## src/rtl/ncpu32k_wb_arbiter_pkg.sv

```systemverilog
// ============================================================================
// Module : ncpu32k_wb_arbiter_pkg
// Purpose: Shared configuration for the writeback arbiter slice. Holds the
//          core data/register-address widths and the grant-source encoding
//          used by the arbiter's last-grant register.
// Ports  : none (package)
// Rev    : 1.0  initial release
// ============================================================================
`default_nettype none

package ncpu32k_wb_arbiter_pkg;

  // Core-wide widths (data path and register-file address)
  localparam int NCPU_DW     = 32;
  localparam int NCPU_REG_AW = 5;

  // Writeback grant source
  typedef enum logic [0:0] {
    WB_SRC_ALU = 1'b0,
    WB_SRC_LSU = 1'b1
  } wb_src_e;

endpackage : ncpu32k_wb_arbiter_pkg

`default_nettype wire

```

## src/rtl/ncpu32k_wb_fifo.sv

```systemverilog
// ============================================================================
// Module : ncpu32k_wb_fifo
// Purpose: Small synchronous FIFO buffering LSU writeback results so the LSU
//          never has to stall while the ALU holds the write port.
// Ports  : clk, rst_n        clock, asynchronous active-low reset
//          push, din         write request / data (ignored while full)
//          pop, dout         read request (ignored while empty) / head data
//          full, empty       status derived from the registered count
//          count             number of valid entries
// Rev    : 1.0  initial release
// ============================================================================
`default_nettype none

module ncpu32k_wb_fifo #(
  parameter int WIDTH = 37,
  parameter int DEPTH = 2    // power of two, >= 2
) (
  input  logic                       clk,
  input  logic                       rst_n,
  input  logic                       push,
  input  logic [WIDTH-1:0]           din,
  input  logic                       pop,
  output logic [WIDTH-1:0]           dout,
  output logic                       full,
  output logic                       empty,
  output logic [$clog2(DEPTH):0]     count
);

  localparam int PW = $clog2(DEPTH);
  localparam int CW = PW + 1;

  logic [WIDTH-1:0] mem [DEPTH];
  logic [PW-1:0]    wr_ptr;
  logic [PW-1:0]    rd_ptr;
  logic [CW-1:0]    cnt;
  logic             do_push;
  logic             do_pop;

  // Status comes from the registered count only: a pop while full does not
  // open a slot for a push in the same cycle.
  assign full    = (cnt == CW'(DEPTH));
  assign empty   = (cnt == '0);
  assign count   = cnt;
  assign dout    = mem[rd_ptr];

  assign do_push = push && !full;
  assign do_pop  = pop && !empty;

  // Pointers wrap naturally because DEPTH is a power of two.
  always_ff @(posedge clk or negedge rst_n) begin
    if (!rst_n) begin
      wr_ptr <= '0;
      rd_ptr <= '0;
      cnt    <= '0;
    end else begin
      if (do_push) wr_ptr <= wr_ptr + PW'(1);
      if (do_pop)  rd_ptr <= rd_ptr + PW'(1);
      case ({do_push, do_pop})
        2'b10:   cnt <= cnt + CW'(1);
        2'b01:   cnt <= cnt - CW'(1);
        default: cnt <= cnt;
      endcase
    end
  end

  // Storage needs no reset; the count qualifies every entry.
  always_ff @(posedge clk) begin
    if (do_push) mem[wr_ptr] <= din;
  end

endmodule : ncpu32k_wb_fifo

`default_nettype wire

```

## src/rtl/ncpu32k_wb_arbiter.sv

```systemverilog
// ============================================================================
// Module : ncpu32k_wb_arbiter
// Purpose: Writeback stage in front of the register file's single write port.
//          Merges back-pressurable ALU results with non-stalling LSU results
//          (buffered in a FIFO), round-robin arbitrates between them and
//          registers one write per cycle. Writes to r0 are consumed silently.
// Ports  : clk, rst_n                       clock, async active-low reset
//          alu_wb_valid/ready/addr/dat      ALU result handshake
//          lsu_wb_valid/ready/addr/dat      LSU result handshake (ready = FIFO
//                                           not full)
//          regf_we/regf_din_addr/regf_din   registered register-file write
//          wb_pending                       FIFO non-empty or write in flight
// Rev    : 1.0  initial release
// ============================================================================
`default_nettype none

module ncpu32k_wb_arbiter
  import ncpu32k_wb_arbiter_pkg::*;
#(
  parameter int DW             = NCPU_DW,
  parameter int AW             = NCPU_REG_AW,
  parameter int LSU_FIFO_DEPTH = 2
) (
  input  logic          clk,
  input  logic          rst_n,
  input  logic          alu_wb_valid,
  output logic          alu_wb_ready,
  input  logic [AW-1:0] alu_wb_addr,
  input  logic [DW-1:0] alu_wb_dat,
  input  logic          lsu_wb_valid,
  output logic          lsu_wb_ready,
  input  logic [AW-1:0] lsu_wb_addr,
  input  logic [DW-1:0] lsu_wb_dat,
  output logic          regf_we,
  output logic [AW-1:0] regf_din_addr,
  output logic [DW-1:0] regf_din,
  output logic          wb_pending
);

  localparam int FW = AW + DW;
  localparam int CW = $clog2(LSU_FIFO_DEPTH) + 1;

  logic [FW-1:0] fifo_dout;
  logic          fifo_full;
  logic          fifo_empty;
  logic [CW-1:0] fifo_count;
  logic [AW-1:0] fifo_addr;
  logic [DW-1:0] fifo_dat;

  logic          alu_req;
  logic          lsu_req;
  logic          grant_alu;
  logic          grant_lsu;
  wb_src_e       last_grant;
  logic [AW-1:0] sel_addr;
  logic [DW-1:0] sel_dat;

  // --------------------------------------------------------------------------
  // LSU result buffer
  // --------------------------------------------------------------------------
  ncpu32k_wb_fifo #(
    .WIDTH (FW),
    .DEPTH (LSU_FIFO_DEPTH)
  ) u_lsu_fifo (
    .clk   (clk),
    .rst_n (rst_n),
    .push  (lsu_wb_valid),
    .din   ({lsu_wb_addr, lsu_wb_dat}),
    .pop   (grant_lsu),
    .dout  (fifo_dout),
    .full  (fifo_full),
    .empty (fifo_empty),
    .count (fifo_count)
  );

  assign {fifo_addr, fifo_dat} = fifo_dout;
  assign lsu_wb_ready          = !fifo_full;

  // --------------------------------------------------------------------------
  // Round-robin arbitration: on contention the source that did not win last
  // time is granted, so neither side waits more than one cycle.
  // --------------------------------------------------------------------------
  assign alu_req = alu_wb_valid;
  assign lsu_req = !fifo_empty;

  always_comb begin
    grant_alu = 1'b0;
    grant_lsu = 1'b0;
    sel_addr  = fifo_addr;
    sel_dat   = fifo_dat;
    if (alu_req && lsu_req) begin
      if (last_grant == WB_SRC_LSU) grant_alu = 1'b1;
      else                          grant_lsu = 1'b1;
    end else if (alu_req) begin
      grant_alu = 1'b1;
    end else if (lsu_req) begin
      grant_lsu = 1'b1;
    end
    if (grant_alu) begin
      sel_addr = alu_wb_addr;
      sel_dat  = alu_wb_dat;
    end
  end

  assign alu_wb_ready = grant_alu;

  always_ff @(posedge clk or negedge rst_n) begin
    if (!rst_n) begin
      last_grant <= WB_SRC_LSU;
    end else if (grant_alu) begin
      last_grant <= WB_SRC_ALU;
    end else if (grant_lsu) begin
      last_grant <= WB_SRC_LSU;
    end
  end

  // --------------------------------------------------------------------------
  // Output register. The register file always accepts, so a grant is always
  // a completed write; an r0 destination completes the handshake but keeps
  // the write enable low.
  // --------------------------------------------------------------------------
  always_ff @(posedge clk or negedge rst_n) begin
    if (!rst_n) begin
      regf_we       <= 1'b0;
      regf_din_addr <= '0;
      regf_din      <= '0;
    end else if (grant_alu || grant_lsu) begin
      regf_we       <= (sel_addr != '0);
      regf_din_addr <= sel_addr;
      regf_din      <= sel_dat;
    end else begin
      regf_we       <= 1'b0;
    end
  end

  assign wb_pending = (fifo_count != '0) || regf_we;

endmodule : ncpu32k_wb_arbiter

`default_nettype wire

```

## config.mk

```make
export PLATFORM = asap7
export DESIGN_NAME = ncpu32k_wb_arbiter
export DESIGN_NICKNAME = d
export VERILOG_FILES = /design/src/rtl/ncpu32k_wb_arbiter_pkg.sv /design/src/rtl/ncpu32k_wb_fifo.sv /design/src/rtl/ncpu32k_wb_arbiter.sv
export SDC_FILE = /design/constraint.sdc
export NUM_CORES = 1
export LEC_CHECK = 0
export ABC_AREA = 1
export BUFFER_PORTS_ARGS = -buffer_cell BUFx2_ASAP7_75t_R
export CAP_MARGIN = 10
export CELL_PAD_IN_SITES_DETAIL_PLACEMENT = 1
export CELL_PAD_IN_SITES_GLOBAL_PLACEMENT = 1
export CORE_MARGIN = 3
export CORE_UTILIZATION = 30
export CORNER = WC
export DETAILED_ROUTE_END_ITERATION = 10
export PLACE_DENSITY = 0.67
export SLEW_MARGIN = 20
export SYNTH_ARGS = -nofsm -noshare
export SYNTH_HDL_FRONTEND = slang
export SYNTH_SLANG_ARGS = --single-unit
```

## constraint.sdc

```tcl
# times in ps, capacitances in fF
create_clock -name clk -period 550 [get_ports clk]
set_input_delay 110 -clock clk [delete_from_list [all_inputs] [get_ports clk]]
set_output_delay 110 -clock clk [all_outputs]
set_load 2 [all_outputs]
```

==> results_dict.tcl, run 1 <==
set metrics [dict create \
    outcome "finished, final reports clean" \
    drt-pass1-iter-count 4 \
    finalMaxSlewViolations 0 \
    grt-ovfl-total 0 \
    place.detailed.instances 876 \
    remaining_drc_errors 0 \
    fin_area_um2 97.9 \
    post_drt_via_cell_ratio 6.05 \
    clk_pin_slew_worst_paths_ps 22 \
    worstPathArrival_ps 413 \
    tritoncts_num_sinks 117 \
    synth_seq_cells 117 \
    timing_hold_violations_final 0 \
    vias 5510 \
    track_usage_pct 4.96 \
    min_path_type "in -> async" \
    critical_path_source_type "flip-flop" \
    synthTopCellsByCount "AO21x1 (88), INVx1 (81), DFFHQNx1 (74)" \
    ys.warnings.count 1 \
    wl_per_cell_um 2.26 \
    fin_skew_ps 8.16 \
    grt_pass1_vias 5439 \
    synth_top_cell_area_share_pct 26.6 \
    yosys_most_used_dff "DFFHQNx1" \
    clockBufferDepth 2 \
    worst_ep_required_time_ps 440 \
    rows 60 \
    peak_supply_drop_mv 4.62 \
    final_nets 855 \
    synth_top_area_cell "DFFHQNx1" \
    synth_top_cells_by_area "DFFHQNx1 (27%), DFFASRHQNx1 (20%), AO21x1 (9.5%)" \
    power.total_mw 1.15 \
    report.final.setup_viol 0 \
    synth-async-reset-ratio_pct 36.8 \
    max-slew-margin-rel_pct 33.8 \
    placement.io_buffers 118 \
    area_delta_synth_final_pct 20.6 \
    finish.cell_count_without_fillers 910 \
    power.density_cell_area_nw_per_um2 11700 \
    route.m4.wl_um 239 \
    achievable-frequency_ghz 1.91 \
    synth_most_common_cell "AO21x1" \
    antenna_violating_nets_post_route 0 \
    maxUsedRoutingLayer "M5" \
    mappedNetlistArea_um2 81.2 \
    drt_iter0_markers 79 \
    min_tclk_post_route_ps 523 \
    finalWorstSetupSlack_ps 26.9 \
    timing.max_cap.violations 0 \
    endpoint_kind "output pin" \
    fin_crit_sh_pct 95.1 \
    tns_ps 0 \
    initial_cell_density_of_the_core_pct 30.5 \
    postSynthAreaPerCell_um2 0.130 \
    power.leakage_nw 1010 \
    sequential_cell_area_fraction_in_the_yosys_report_pct 46.6 \
    grt_max_degree 53 \
    cts_root_buf "BUFx4" \
    die_y_um 22.5 \
    antennaDiodeCount 0 \
    dp_slack_ps 94.6 \
    tightest_slew_ps 212 \
    netlist-cell-type-count 26 \
    cp_max_fo 41 \
    routabilityCongestion 0.500 \
    cts_buffers 17 \
    wirelength_m2_um 847 \
    ctsHtreeMaxLevel 4 \
    grt_setup_unrepaired "no" \
    clk_latency_ps 121 \
    critical_path_class "reg -> out" \
    drive_gt1_share_pct 34.9 \
    wl_m3_um 800 \
    floorplan.die_area_um2 504 \
    dpl_cell_area_um2 92.7 \
    wirelength_um 2060 \
    cts_tree "built" \
    core_region_area_um2 266 \
    synth_cells 624 \
    width_of_the_die_um 22.5 \
    critical_path.startpoint "u_lsu_fifo.count[1]" \
    hold_buffers 0 \
    top_level_ports 119 \
    reg2reg_from "u_lsu_fifo.count[1]" \
    place.detailed.hpwl_um 1520 \
    grt_first_pass_wirelength_um 3080 \
]
-- layout by cell type, fill, tap and decap left out, types with 5 or more instances in the layout --
cell | netlist | layout
OR3x1 | 20 | 20
OA21x2 | 56 | 56
AO22x1 | 13 | 13
AO21x1 | 88 | 88
BUFx10 | 0 | 19
NAND2x1 | 47 | 47
AND3x1 | 33 | 33
DFFHQNx1 | 74 | 74
DFFASRHQNx1 | 43 | 43
NOR2x1 | 63 | 63
INVx1 | 81 | 79
AND2x2 | 36 | 36
BUFx2 | 34 | 134
INVx2 | 3 | 5
AO22x2 | 5 | 5
TIEHIx1 | 1 | 43
-- registers in the layout (all words and copies together), names as in the netlist --
| name | flops |
|---|---|
| regf_we | 1 |
| regf_din_addr | 5 |
| regf_din | 32 |
| last_grant | 1 |
| u_lsu_fifo.rd_ptr | 1 |
| u_lsu_fifo.wr_ptr | 1 |
| u_lsu_fifo.mem | 74 |
| u_lsu_fifo.count | 2 |
-- through the flow --
stage / utilization, % / hold slack (ps)
finish: 36.8 / 21.0
global route: 36.8 / 19.2
CTS: 36.8 / 20.4
floorplan: - / 67.2
global placement: 34.9 / 77.5
detailed placement: 34.9 / 77.7
-- per-layer routing --
layer / global-route usage, % / up-vias
M1: - / 2264
M2: 10.5 / 2933
M3: 8.11 / 223
M4: 3.06 / 90
M5: 3.09 / 0
M6: 0 / 0
M7: 0 / -
-- path summary, 6_finish.rpt --
kind                                         end  slack [ps]  cells after the start
hold / removal                       regf_din[3]          21                      1
setup / recovery                    alu_wb_ready          27                      4
hold reg to reg            u_lsu_fifo.mem[1][32]          77                      1
min in group clk           u_lsu_fifo.mem[1][32]          24                      3
setup reg to reg           u_lsu_fifo.mem[0][15]          88                      8
max in group asynchronous           regf_din[17]         380                      2
-- power by group --
part	internal, mW	switching (mW)
Clock	0.136	0.0779
Sequential	0.373	0.0520
Combinational	0.255	0.254
Total	0.764	0.384
-- cell families after synthesis --
| group | count (synthesis) | synth area share [%] |
|---|---|---|
| flip-flops | 117 | 46.6 |
| other | 1 | 0.0539 |
| buffers and inverters | 127 | 9.35 |
| XOR/XNOR | 2 | 0.395 |
| AO/OA/AOI/OAI | 172 | 21.1 |
| AND/OR/NAND/NOR | 205 | 22.5 |
-- timing repair --
action	in CTS	in global routing
resized for setup	1	2
endpoints found under the setup margin	1	1
setup buffers	2	0
endpoints found under the hold margin	0	0
-- area by class of cell --
type / count / area (um2)
clock buffers: 30 / 4.84
clock inverters: 2 / 0.146
fillers: 1620 / 168
inverters: 84 / 3.75
multi-input cells: 379 / 35.7
flip-flops and latches: 117 / 37.9
well taps: 120 / 3.50
tie cells: 43 / 1.88
repair buffers: 135 / 10.2
-- critical path, cell delays in order (launching register included) --
cell,delay [ps]
DFFASRHQNx1,108
NAND2x2,41
AOI21x1,30
BUFx10,62
BUFx2,47
No activity file was read; power rests on OpenSTA's default activity.
==> inputs of run 2 (changes only) <==
==> constraint.sdc (replaced) <==
# times in ps, capacitances in fF
create_clock -name clk -period 550 [get_ports clk]
set_input_delay 0 -clock clk [delete_from_list [all_inputs] [get_ports clk]]
set_output_delay 0 -clock clk [all_outputs]
set_load 2 [all_outputs]
==> results_dict.tcl, run 2 (synthesis gave the netlist of run 1 again) <==
set metrics [dict create \
    outcome "finished, final reports clean" \
    peak_supply_drop_mv 3.83 \
    endpoint_kind "flip-flop" \
    register_bank_with_the_most_flops "u_lsu_fifo.mem" \
    worst-path-buf-inv 4 \
    ctsHtreeMaxLevel 4 \
    finalMaxSlewViolations 0 \
    final_util_pct 44.4 \
    fin_crit_sh_pct 92.9 \
    top_level_ports 119 \
    total_switching_power_mw 0.410 \
    min_path_type "in -> async" \
    r2r_depth 10 \
    vias 6652 \
    clockPowerShare_pct 19.7 \
    wirelength_um 2270 \
    tns_ps 0 \
    worstSetupEndpoint "regf_we" \
    grt_first_pass_wirelength_um 3320 \
    clk_pin_slew_worst_paths_ps 21 \
    grt_setup_unrepaired "no" \
    path_delay_family "buffers and inverters" \
    tightest_slew_ps 223 \
    largest_register_ffs 74 \
    p_int_mw 0.848 \
    achievable-frequency_ghz 1.96 \
    antennaDiodeCount 0 \
    critical_path.startpoint "u_lsu_fifo.count[0]" \
    critical_path_source_type "flip-flop" \
    post_drt_via_cell_ratio 5.66 \
    core_region_area_um2 266 \
    min_tclk_post_route_ps 511 \
    hold_buffers 182 \
    report.final.setup_viol 0 \
    cts_setup_buffers 0 \
    largest_registers "u_lsu_fifo.mem: 74 flops, regf_din: 32 flops, regf_din_addr: 5 flops" \
    max-slew-margin-rel_pct 30.2 \
    seq_area_um2 37.9 \
    p_sw_share_pct 32.6 \
    timing.max_cap.violations 0 \
    cts_root_buf "BUFx4" \
    worstPathArrival_ps 605 \
    floorplan.die_area_um2 504 \
    mostFrequentLayoutCells "BUFx2 (396), AO21x1 (88), INVx1 (79), DFFHQNx1 (74), NOR2x1 (63)" \
    clockBufferDepth 2 \
    power.density_cell_area_nw_per_um2 10700 \
    multi_input_area_um2 35.7 \
    cts_buffers 17 \
    post_cts_resized 0 \
    power.leakage_nw 1290 \
    place.detailed.hpwl_um 1510 \
    critical_path_class "reg -> reg" \
    critPathMostFrequentCell "BUFx2" \
    drive_gt1_share_pct 51.3 \
    timing_hold_violations_final 0 \
    drt-pass1-iter-count 4 \
    worst_ep_required_time_ps 644 \
    tritoncts_num_sinks 117 \
    grt-ovfl-total 0 \
    slowest_stage "DFFASRHQNx1" \
    drt_iter0_markers 75 \
    crit_cells 10 \
    initial_cell_density_of_the_core_pct 30.5 \
    antenna_violating_nets_post_route 0 \
    area_delta_synth_final_pct 45.3 \
    seqPwrFrac_pct 33.9 \
    max_stage_delay_ps 125 \
    cp_max_fo 25 \
    rrSetupSlack_ps 39 \
    worstReg2RegEnd "regf_we" \
    rows 60 \
    fillCellCount 1900 \
    layout.cells.most_common "BUFx2" \
    reg2reg_from "u_lsu_fifo.count[0]" \
    clk_latency_ps 128 \
    width_of_the_die_um 22.5 \
    combPwrFrac_pct 46.3 \
    grt_pass1_vias 6301 \
    routabilityCongestion 0.499 \
    fin_skew_ps 12.6 \
    cts_tree "built" \
    remaining_drc_errors 0 \
    placement.io_buffers 118 \
    grt_max_degree 53 \
    critical_path.cell_chain "NAND2x2, AOI21x1, BUFx2, NAND2x1, BUFx2, OAI21x1, NOR2x1, BUFx2, AOI21x1, BUFx2" \
    final_nets 1121 \
    wl_per_cell_um 1.93 \
    track_usage_pct 5.27 \
    die_y_um 22.5 \
]
-- run 2: cell count changes in the layout (fill, tap and decap cells not counted), sizes merged --
cell,before,now
INV,86,87
BUF,165,430
-- run 2: power by group through the flow --
stage	registers (mW)	clock network [mW]	logic (mW)
2_1_floorplan	0.427	0	0.433
3_3_place_gp	0.433	0	0.511
3_5_place_dp	0.434	0	0.515
4_1_cts	0.428	0.252	0.570
5_1_grt	0.434	0.258	0.622
6_report	0.428	0.249	0.584
-- run 2: worst reg2reg max path: cells and delay by family, from the launching register on --
family	cells	stage delay, ps
flops	1	125
buf+inv	4	204
simple gates	3	88
compound gates	3	67
-- run 2: stage by stage --
| stage | cells | setup slack (ps) | hold WS, ps | area (um2) | total power, mW |
|---|---|---|---|---|---|
| global route | 1176 | 13.1 | 1.66 | 118 | 1.31 |
| detailed placement | 875 | 91.4 | 41.5 | 92.6 | 0.948 |
| finish | 1176 | 38.8 | 2.58 | 118 | 1.26 |
| global placement | 875 | 96.9 | 41.9 | 92.6 | 0.944 |
| CTS | 1089 | 73.1 | -63.1 | 112 | 1.25 |
| floorplan | 666 | 159 | -42.8 | 83.0 | 0.860 |
-- run 2: how the worst min path moves through the flow --
stage / from / end / slack [ps]
detailed placement: lsu_wb_addr[0] / u_lsu_fifo.mem[1][32] / 42
finish: rst_n / regf_din[9] / 3
floorplan: rst_n / last_grant / -43
CTS: alu_wb_dat[29] / regf_din[29] / -63
global placement: lsu_wb_addr[0] / u_lsu_fifo.mem[1][32] / 42
global route: lsu_wb_dat[12] / u_lsu_fifo.mem[0][12] / 2
-- run 2: layout make-up --
cell class | instances | share of cell area [%]
sequential | 117 | 32.1
clock buffer | 29 | 4.78
tap | 120 | 2.96
tie | 43 | 1.59
clock inverter | 3 | 0.185
multi-input combinational | 379 | 30.2
inverter | 84 | 3.17
timing repair buffer | 401 | 25.0
-- run 2: per-layer routing --
layer / vias up / GRT usage (%) / routed length (um)
M2: 3532 / 11.7 / 961
M5: 0 / 2.62 / 128
M4: 75 / 2.31 / 188
M6: 0 / 0 / 0
M3: 249 / 9.41 / 992
M7: - / 0 / 0
M1: 2796 / - / -
==> inputs of run 3 (changes only) <==
Settings changed: ABC_CLOCK_PERIOD_IN_PS from default to 550, GPL_TIMING_DRIVEN from default to 0.
==> results_dict.tcl, run 3 (synthesis gave the netlist of run 1 again) <==
set metrics [dict create \
    area_delta_synth_final_pct 48.7 \
    grt_use_m4_pct 2.44 \
    vias 7010 \
    finalMaxSlewViolations 0 \
    power.density_cell_area_nw_per_um2 10600 \
    cts_root_buf "BUFx4" \
    power.leakage_nw 1330 \
    wl_per_cell_um 2.04 \
    post_cts_resized 0 \
    endpoint_kind "flip-flop" \
    rrSetupSlack_ps 31 \
    worstReg2RegEnd "regf_din[29]" \
    reg2reg_from "u_lsu_fifo.count[0]" \
    clockBufferDepth 2 \
    finish.cell_count_without_fillers 1209 \
    critical_path.startpoint "u_lsu_fifo.count[0]" \
    worst_ep_required_time_ps 640 \
    grt_first_pass_wirelength_um 3570 \
    timing_hold_violations_final 0 \
    outcome "finished, final reports clean" \
    final_nets 1154 \
    fin_skew_ps 7.38 \
    drt-pass1-iter-count 4 \
    cts_tree "built" \
    dpl_cell_area_um2 95.7 \
    largest_register_ffs 74 \
    antennaDiodeCount 0 \
    die_y_um 22.5 \
    post_drt_via_cell_ratio 5.80 \
    top_level_ports 119 \
    rows 60 \
    grt_setup_unrepaired "no" \
    peak_supply_drop_mv 3.42 \
    worstSetupEndpoint "regf_din[29]" \
    power.total_mw 1.28 \
    tritoncts_num_sinks 117 \
    fin_crit_sh_pct 94.4 \
    fillCellCount 1875 \
    fin_area_um2 121 \
    mostFrequentLayoutCells "BUFx2 (426), AO21x1 (88), INVx1 (81), DFFHQNx1 (74), NOR2x1 (63)" \
    routabilityCongestion 0.517 \
    grt_use_m2_pct 12.6 \
    critical_path_class "reg -> reg" \
    worst-path-buf-inv 4 \
    core_region_area_um2 266 \
    grt-ovfl-total 0 \
    min_tclk_post_route_ps 519 \
    grt_max_degree 21 \
    final_util_pct 45.4 \
    achievable-frequency_ghz 1.93 \
    drt_iter0_markers 89 \
    largest_registers "u_lsu_fifo.mem: 74 flops, regf_din: 32 flops, regf_din_addr: 5 flops" \
    min_path_type "in -> reg" \
    place.detailed.instances 906 \
    m3_track_demand_over_resource_in_global_routing_pct 10.2 \
    slowest_stage "DFFASRHQNx1" \
    r2r_depth 8 \
    max_stage_delay_ps 131 \
    cp_max_fo 10 \
    remaining_drc_errors 0 \
    tightest_slew_ps 107 \
    clk_latency_ps 123 \
    critical_path.cell_chain "NAND2x2, AOI21x1, INVx1, BUFx2, OA21x2, BUFx2, AO22x1, BUFx2" \
    clk_pin_slew_worst_paths_ps 21 \
    register_bank_with_the_most_flops "u_lsu_fifo.mem" \
    placement.io_buffers 118 \
    layout.cells.most_common "BUFx2" \
    grt_pass1_vias 6586 \
    grt_max_usage_layer "M2" \
    path_delay_family "buffers and inverters" \
    tns_ps 0 \
    initial_cell_density_of_the_core_pct 30.5 \
    timing.max_cap.violations 0 \
    antenna_violating_nets_post_route 0 \
    width_of_the_die_um 22.5 \
    critical_path_source_type "flip-flop" \
    report.final.setup_viol 0 \
    track_usage_pct 5.71 \
    worstPathArrival_ps 609 \
    cts_buffers 17 \
    place.detailed.hpwl_um 1760 \
    drive_gt1_share_pct 52.6 \
    critPathMostFrequentCell "BUFx2" \
    crit_cells 8 \
    wirelength_um 2460 \
    ctsHtreeMaxLevel 4 \
    floorplan.die_area_um2 504 \
    max-slew-margin-rel_pct 66.6 \
]
[run 3: worst register-to-register path, stage by stage (launching register included)]
cell	delay, ps
DFFASRHQNx1	131
NAND2x2	54
AOI21x1	43
INVx1	61
BUFx2	69
OA21x2	46
BUFx2	25
AO22x1	31
BUFx2	27
[run 3: routing by layer]
| metal | vias to the layer above | wire [um] |
|---|---|---|
| M1 | 2862 | - |
| M2 | 3786 | 1020 |
| M3 | 278 | 1080 |
| M4 | 82 | 200 |
| M5 | 2 | 161 |
| M6 | 0 | 0 |
| M7 | - | 0 |
[run 3: stage by stage]
stage / worst slack, ps / hold slack (ps)
3_3_place_gp: 89.2 / 40.4
2_1_floorplan: 159 / -42.8
3_5_place_dp: 87.2 / 4.78
6_report: 30.5 / 2.45
4_1_cts: 34.3 / -63.7
5_1_grt: 13.9 / 0.320
[run 3: final cells by class]
cell class	instances	area (um2)	share of cell area [%]
tie cells	43	1.88	1.56
plain buffers	43	3.88	3.21
repair buffers	391	28.9	23.9
flip-flops and latches	117	37.9	31.4
multi-input cells	379	35.7	29.6
inverters	84	3.72	3.08
well taps	120	3.50	2.90
clock inverters	6	0.467	0.386
clock buffers	26	4.88	4.04
[run 3: repair_timing]
item,CTS,global route
setup buffers,0,0
endpoints found under the hold margin,159,36
endpoints found under the setup margin,0,0
hold buffers,190,81
[run 3: worst min-delay path by stage]
stage | startpoint | endpoint | slack, ps | cells after the start
6_report | alu_wb_addr[1] | regf_din_addr[1] | 2 | 6
5_1_grt | alu_wb_addr[1] | regf_din_addr[1] | 0.3 | 6
4_1_cts | lsu_wb_valid | u_lsu_fifo.wr_ptr | -64 | 3
3_5_place_dp | rst_n | regf_din[6] | 5 | 1
3_3_place_gp | lsu_wb_addr[0] | u_lsu_fifo.mem[1][32] | 40 | 3
2_1_floorplan | rst_n | last_grant | -43 | 0
[run 3: power breakdown]
part	leakage (nW)	switching [mW]	internal (mW)
combinational	885	0.294	0.331
clock	106	0.0833	0.146
sequential	336	0.0518	0.373
